## config.mk

```make
export PLATFORM = ihp-sg13g2
export DESIGN_NAME = ula_b_operand_stage
export DESIGN_NICKNAME = d
export VERILOG_FILES = /design/src/rtl/ula_b_operand_stage.sv
export SDC_FILE = /design/constraint.sdc
export NUM_CORES = 1
export LEC_CHECK = 0
export BUFFER_PORTS_ARGS = -buffer_cell sg13g2_buf_2
export CORE_ASPECT_RATIO = 1.5
export CORE_UTILIZATION = 54
export DETAILED_ROUTE_END_ITERATION = 8
export MAX_ROUTING_LAYER = Metal4
export PLACE_DENSITY = 0.88
export SYNTH_ARGS = -nofsm -noshare
export SYNTH_HDL_FRONTEND = slang
export SYNTH_SLANG_ARGS = --single-unit
```

## constraint.sdc

```tcl
create_clock -name clk -period 1 [get_ports clk]
set_input_delay 0.1 -clock clk [delete_from_list [all_inputs] [get_ports clk]]
set_output_delay 0.1 -clock clk [all_outputs]
set_load 0.02 [all_outputs]
```

## src/rtl/ula_b_operand_stage.sv

```systemverilog
// Registered ALU-B operand select with a valid/ready output stage and one-entry skid buffer.
// Define ULA_B_ZEXT_EN to give selector 110 a zero-extended immediate; otherwise 110 is illegal.
module ula_b_operand_stage #(
    parameter int WIDTH     = 32,
    parameter int IMM_WIDTH = 16,
    parameter int INC_VALUE = 4
) (
    input  logic                 clk,
    input  logic                 reset,
    input  logic [2:0]           selector,
    input  logic [WIDTH-1:0]     Data_0,
    input  logic [WIDTH-1:0]     Data_1,
    input  logic [IMM_WIDTH-1:0] Imm,
    input  logic                 in_valid,
    output logic                 in_ready,
    output logic [WIDTH-1:0]     Data_out,
    output logic                 out_valid,
    input  logic                 out_ready,
    output logic                 out_err
);

    localparam logic [WIDTH-1:0] INC_CONST = WIDTH'(INC_VALUE);

    logic [WIDTH-1:0] imm_sext;
`ifdef ULA_B_ZEXT_EN
    logic [WIDTH-1:0] imm_zext;
`endif
    logic [WIDTH-1:0] dec_data;
    logic             dec_err;

    logic             or_valid, or_err, sr_valid, sr_err, in_ready_r;
    logic [WIDTH-1:0] or_data, sr_data;
    logic             nxt_or_valid, nxt_or_err, nxt_sr_valid, nxt_sr_err;
    logic [WIDTH-1:0] nxt_or_data, nxt_sr_data;

    logic accept;
    logic xfer;

    assign accept = in_valid && in_ready_r;
    assign xfer   = or_valid && out_ready;

    // Illegal codes still produce a beat: value 0 tagged with err.
    always_comb begin
        imm_sext                  = {WIDTH{Imm[IMM_WIDTH-1]}};
        imm_sext[IMM_WIDTH-1:0]   = Imm;
`ifdef ULA_B_ZEXT_EN
        imm_zext                  = '0;
        imm_zext[IMM_WIDTH-1:0]   = Imm;
`endif
        dec_data = '0;
        dec_err  = 1'b0;
        case (selector)
            3'b000:          dec_data = Data_0;
            3'b001:          dec_data = INC_CONST;
            3'b010, 3'b011:  dec_data = Data_1;
            3'b100:          dec_data = imm_sext;
            3'b101:          dec_data = imm_sext << 2;
            3'b110: begin
`ifdef ULA_B_ZEXT_EN
                dec_data = imm_zext;
`else
                dec_err  = 1'b1;
`endif
            end
            default:         dec_err  = 1'b1;
        endcase
    end

    // Accept with transfer and a full skid register is impossible since in_ready is low then.
    always_comb begin
        nxt_or_valid = or_valid;
        nxt_or_data  = or_data;
        nxt_or_err   = or_err;
        nxt_sr_valid = sr_valid;
        nxt_sr_data  = sr_data;
        nxt_sr_err   = sr_err;
        if (xfer) begin
            if (sr_valid) begin
                nxt_or_data  = sr_data;
                nxt_or_err   = sr_err;
                nxt_sr_valid = 1'b0;
            end else begin
                nxt_or_valid = 1'b0;
            end
        end
        if (accept) begin
            if (!sr_valid && (!or_valid || xfer)) begin
                nxt_or_valid = 1'b1;
                nxt_or_data  = dec_data;
                nxt_or_err   = dec_err;
            end else begin
                nxt_sr_valid = 1'b1;
                nxt_sr_data  = dec_data;
                nxt_sr_err   = dec_err;
            end
        end
    end

    always_ff @(posedge clk) begin
        if (reset) begin
            or_valid   <= 1'b0;
            or_data    <= '0;
            or_err     <= 1'b0;
            sr_valid   <= 1'b0;
            sr_data    <= '0;
            sr_err     <= 1'b0;
            in_ready_r <= 1'b0;
        end else begin
            or_valid   <= nxt_or_valid;
            or_data    <= nxt_or_data;
            or_err     <= nxt_or_err;
            sr_valid   <= nxt_sr_valid;
            sr_data    <= nxt_sr_data;
            sr_err     <= nxt_sr_err;
            in_ready_r <= !nxt_sr_valid;
        end
    end

    assign in_ready  = in_ready_r;
    assign out_valid = or_valid;
    assign Data_out  = or_data;
    assign out_err   = or_err;

endmodule

```

==> results of run 1 <==
==> synth_stat cells, drive strengths merged <==
cell    count  area, um2
inv        19        105
nor3        1       9.07
mux2       37        671
nand2      12       87.1
a21o        7       88.9
nand3      37        336
or2         1       10.9
nand4       1       10.9
nor2        3       29.0
a21oi      48        446
a22oi      10        108
o21ai      90        816
dfrbpq     69       3380
buf        43        590
and2        4       36.3
nand2b     12        114
tiehi       1       7.26
and3        1       12.7
a221oi     10        145
nor2b      29        267
==> per-stage QoR <==
step	power [mW]	hold slack, ps	util, %	worst slack, ps
2_1_floorplan	4.33	239	-	50.4
3_3_place_gp	4.58	260	68.1	44.8
3_5_place_dp	4.60	260	68.1	-20.9
4_1_cts	8.01	67.0	74.6	2.96
5_1_grt	8.23	75.2	75.7	-61.1
6_report	7.99	85.2	75.7	42.5
==> critical path, stage by stage (launching register included) <==
cell	delay [ps]
dfrbpq_2	190
and2_1	110
nand3_1	110
buf_2	130
buf_2	130
nand3_1	80
o21ai_1	70
==> path summary, 6_finish.rpt <==
kind	endpoint	slack, ps	cells after the start
max reg2reg	Data_out[13]	40	6
max	Data_out[13]	40	6
min reg2reg	sr_err	310	2
min	sr_data[9]	90	3
==> area by class of cell <==
| cell class | count | area, um2 |
|---|---|---|
| timing repair buffer | 196 | 1930 |
| inverter | 19 | 105 |
| clock buffer | 17 | 749 |
| fill | 577 | 3200 |
| multi-input combinational | 303 | 3220 |
| clock inverter | 11 | 59.9 |
| tie | 69 | 501 |
| sequential | 69 | 3390 |
==> layer usage <==
metal | track usage (%) | vias to the layer above | wire, um | part of all wire, %
Metal5 | - | - | 0 | 0
Metal4 | 0.0416 | 0 | 749 | 4.3
Metal3 | 14.2 | 157 | 6640 | 38
Metal2 | 30.6 | 1907 | 10100 | 58
Metal1 | - | 2017 | - | -
==> state kept, by name, summed over array words and instances, names as in the netlist <==
signal / flops
in_ready: 1
out_err: 1
out_valid: 1
Data_out: 32
sr_valid: 1
sr_data: 32
sr_err: 1
==> cells by family (layout without fill, tap and decap cells) <==
logic type	after synthesis	after routing	synth area share [%]
other	1	69	0.0998
buffers and inverters	62	243	9.56
AOI/OAI and AO/OA	165	165	22.1
and+or+nand+nor	101	101	12.6
muxes	37	37	9.23
DFF	69	69	46.5
==> power breakdown <==
group | switching, mW | internal (mW) | total, mW
Sequential | 0.0344 | 3.86 | 3.90
Combinational | 0.391 | 0.322 | 0.714
Clock | 0.963 | 2.42 | 3.38
Total | 1.39 | 6.60 | 7.99
==> repair_timing <==
action | 4_1_cts | 5_1_grt
gates resized for setup | 2 | 27
setup buffers | 2 | 4
pin swaps | 1 | 6
hold endpoints to repair | 4 | 0
setup endpoints to repair | 5 | 52
hold buffers | 1 | 0
==> impl_results.md, run 1 <==
* Required time of the critical path at 1150 ps
* Diode count at 0
* Wirelength per Cell at 25.6 um
* Nature of the critical path endpoint: register
* Cell area after layout at 9960 um2
* DR iter-0 viols at 255
* Die Wd at 130 um
* Peak VDD IR at 7.51 mV
* Syn Area/Cell at 16.7 um2
* Startpoint type of the worst setup path: register
* FP Rows at 37
* Crit Path Max Fanout at 8
* Max-fanout violation count at 1
* Die area at 23,000 um2
* Sum Neg Setup Slack at 0 ps
* IO Pins at 122
* Pwr per Cell Area at 803 nW/um2
* Largest net degree at the start of global routing at 17
* CTS tree: done
* Post-Layout Cell Count at 684
* Hold_sp: Data_1[9]
* Most common cell after layout, fill and taps aside: buf_2
* Final period util at 95.8%
* Detailed Routing Iterations Pass 1 at 4
* Slew at the pin closest to its max-slew limit at 316 ps
* # DRC at 0
* Tapcell count at 0
* Worst Path Arrival at 1110 ps
* Dpl cells at 651
* Overall routing resource usage at 14.9%
* Fin nets at 762
* Flop and latch count out of synthesis at 69
* Outcome: finished with violations
* Final Hold Fails at 0
* Clock latency on the worst-skew pair at 290 ps
* Share of cells above drive strength 1 at 29.1%
* Max-cap violations at 0
* Initial core utilization at 55.3%
* Total routed wirelength at 17.5 mm
* Hold crit path type: input port to register
* Detail Route Antenna Nets at 0
* Total number of vias at 4,081
* Cell Area, Placed at 8960 um2
* Area growth syn-to-layout at 36.9%
* Slew headroom at 87.4%
* Minimum clock period after layout at 958 ps
* Via/cell ratio at 5.97
* Synth unique cells at 29
* Commonest non-fill, non-tap cells in the layout: buf_2 (146), o21ai_1 (90), tiehi (69), dfrbpq_1 (66), a21oi_1 (41)
* Grt ovf at 0
* RSZ-0062 raised after global routing: true
* First-pass GRT wire length at 27.5 mm
* Highest Clock Rate at 1.04 GHz
* Failing checks: max-fanout violations
* CTS Buffer Depth at 2
* Final setup viols at 0
* Placer congestion estimate at 0.679
* Leakage power at 278 nW
* Initial antenna violation count at 0
* Clk root buf: buf_8
* Die H at 177 um
* R2R Path Start: in_ready
* Kind of critical path: register to register
* Slew Limit Fails at 0
* Post-DP HPWL at 13.9 mm
* I/O Buffers at 121
* Worst setup path start: in_ready
* Warnings from Yosys at 1
* Synth Instances at 435
* Clock Sinks at 69
* Vias in the first global route at 4,113
* Mapped Area at 7270 um2
* Core Region at 13,200 um2
* CTS H-tree depth at 4
* Post-synthesis sequential area ratio at 46.5%
* Max Clock Skew at 3.38 ps
* Cts bufs inserted at 17
* Clk slew on worst S/H paths at 30 ps
Note: power is estimated with default switching activity, not from simulation.
==> inputs of run 2 (changes only) <==
Settings changed: CORE_MARGIN from default to 17, SLEW_MARGIN from default to 20.
==> run 2 against run 1 <==
The flow finishes with violations (max-fanout violations, negative setup slack). Critical path type unchanged. Worst hold slack got worse by 15 ps. Total power grew 0.58%. Sequential share of layout area is 0.95 points lower. Global-route usage grew 0.37 points. Final area grew 2.9%. Via count unchanged. Non-clock buffer count up 22. Sequential cell count did not move. Critical path depth unchanged. Combinational power increased by 2%. Register-to-register slack got worse by 100 ps.
==> impl_results.md, run 2 (same netlist as run 1, synthesis figures left out) <==
* Failing checks: max-fanout violations, negative setup slack
* Kind of critical path: register to register
* Commonest non-fill, non-tap cells in the layout: buf_2 (136), o21ai_1 (90), tiehi (69), dfrbpq_1 (66), buf_1 (54)
* Grt ovf at 0
* RSZ-0062 raised after global routing: true
* Uppermost routed layer: Metal4
* Total number of vias at 4,081
* CTS tree: done
* Largest net degree at the start of global routing at 17
* Total routed wirelength at 18.3 mm
* Outcome: finished with violations
* Clk root buf: buf_8
* Via/cell ratio at 5.78
* Setup WS pre-CTS at -378 ps
* Wl on Metal2 at 10.4 mm
* Slew headroom at 90.9%
* Combinational Power Share at 9.1%
* Slew at the pin closest to its max-slew limit at 227 ps
* CTS H-tree depth at 4
* Detailed Routing Iterations Pass 1 at 4
* Clk slew on worst S/H paths at 30 ps
* Die area at 22,700 um2
* Clock latency on the worst-skew pair at 290 ps
* FP Rows at 37
* First-pass GRT wire length at 27.6 mm
* Metal3 wire length at 6.54 mm
* Share of power burned in registers at 48.5%
* Die H at 176 um
* Final Util at 77.8%
* Area growth syn-to-layout at 40.8%
* Sw frac at 17.7%
* Highest Clock Rate at 0.942 GHz
* Final setup viols at 19
* CTS Buffer Depth at 2
* Most common cell after layout, fill and taps aside: buf_2
* Core Region at 13,200 um2
* Placer congestion estimate at 0.699
* # DRC at 0
* Final hold slack at 70.7 ps
* Max-cap violations at 0
* Routed wl Metal4 at 1.30 mm
* Slew Limit Fails at 0
* Fin nets at 784
* Net Switching at 1.42 mW
* Overall routing resource usage at 15.3%
* Leakage power at 272 nW
* Peak VDD IR at 8.50 mV
* Nature of the critical path endpoint: register
* Max-fanout violation count at 1
* Cell Int Power at 6.62 mW
* Clock Sinks at 69
* DR iter-0 viols at 337
* IO Pins at 122
* Minimum clock period after layout at 1060 ps
* Startpoint type of the worst setup path: register
* Post-Layout Cell Count at 706
* Initial core utilization at 55.3%
* Cell Area, Placed at 8990 um2
* Final setup margin at -61.4 ps
* Pwr per Cell Area at 785 nW/um2
* Tapcell count at 0
* Final period util at 106%
* Cts bufs inserted at 17
* Wirelength per Cell at 25.9 um
* Dpl cells at 654
* Crit Path Max Fanout at 5
* Final Hold Fails at 0
* Vias in the first global route at 4,091
* I/O Buffers at 121
* Detail Route Antenna Nets at 0
* Worst Path Arrival at 1220 ps
* Die Wd at 129 um
* Initial antenna violation count at 0
* Hold crit path type: input port to register
* Post-DP HPWL at 14.2 mm
* Diode count at 0
* Power share of the clock group at 42.5%
* Cell area after layout at 10,200 um2
* Required time of the critical path at 1160 ps
* Share of cells above drive strength 1 at 27.5%
* Max Clock Skew at 5.82 ps
[run 2: power by group through the flow]
stage / logic (mW) / registers [mW] / clock network (mW)
finish: 0.728 / 3.90 / 3.41
global route: 0.793 / 3.90 / 3.57
CTS: 0.694 / 3.90 / 3.46
detailed placement: 0.678 / 3.93 / 0
global placement: 0.654 / 3.92 / 0
floorplan: 0.376 / 3.95 / 0
[run 2: layer usage]
| layer | global-route usage, % | up-vias |
|---|---|---|
| Metal2 | 31.6 | 1832 |
| Metal5 | - | - |
| Metal3 | 13.8 | 183 |
| Metal1 | - | 2066 |
| Metal4 | 0.664 | 0 |
[run 2: what timing repair did]
| action | CTS | global route |
|---|---|---|
| hold buffers | 1 | 0 |
| setup buffers | 6 | 18 |
| pin swaps | 2 | 7 |
| endpoints found under the setup margin | 24 | 58 |
| gates resized for setup | 9 | 29 |
| hold endpoints to repair | 4 | 0 |
[run 2: final timing paths]
kind | cells after the start | slack [ps] | to | startpoint
hold / removal | 3 | 70 | in_ready | reset
setup reg to reg | 6 | -60 | Data_out[25] | out_valid
hold reg to reg | 2 | 300 | sr_err | sr_err
setup / recovery | 6 | -60 | Data_out[25] | out_valid
[run 2: layout make-up]
type                            instances  area, um2
Tie cell                               69        501
Inverter                               19        107
Clock buffer                           17        749
Sequential cell                        69       3390
Timing Repair Buffer                  218       2240
Multi-Input combinational cell        303       3200
Fill cell                             531       2920
Clock inverter                         11       59.9
[run 2: per-stage QoR]
step | setup TNS, ps | power (mW)
floorplan | 0 | 4.33
global placement | 0 | 4.58
detailed placement | -2670 | 4.61
CTS | -23.0 | 8.05
global route | -2140 | 8.27
finish | -329 | 8.04
[run 2: critical path, cell delays in order (launching register included)]
cell and delay, ps:
dfrbpq_2 200, nand3_1 160, buf_2 160, buf_8 100
mux2_1 130, nand3_1 110, o21ai_1 70
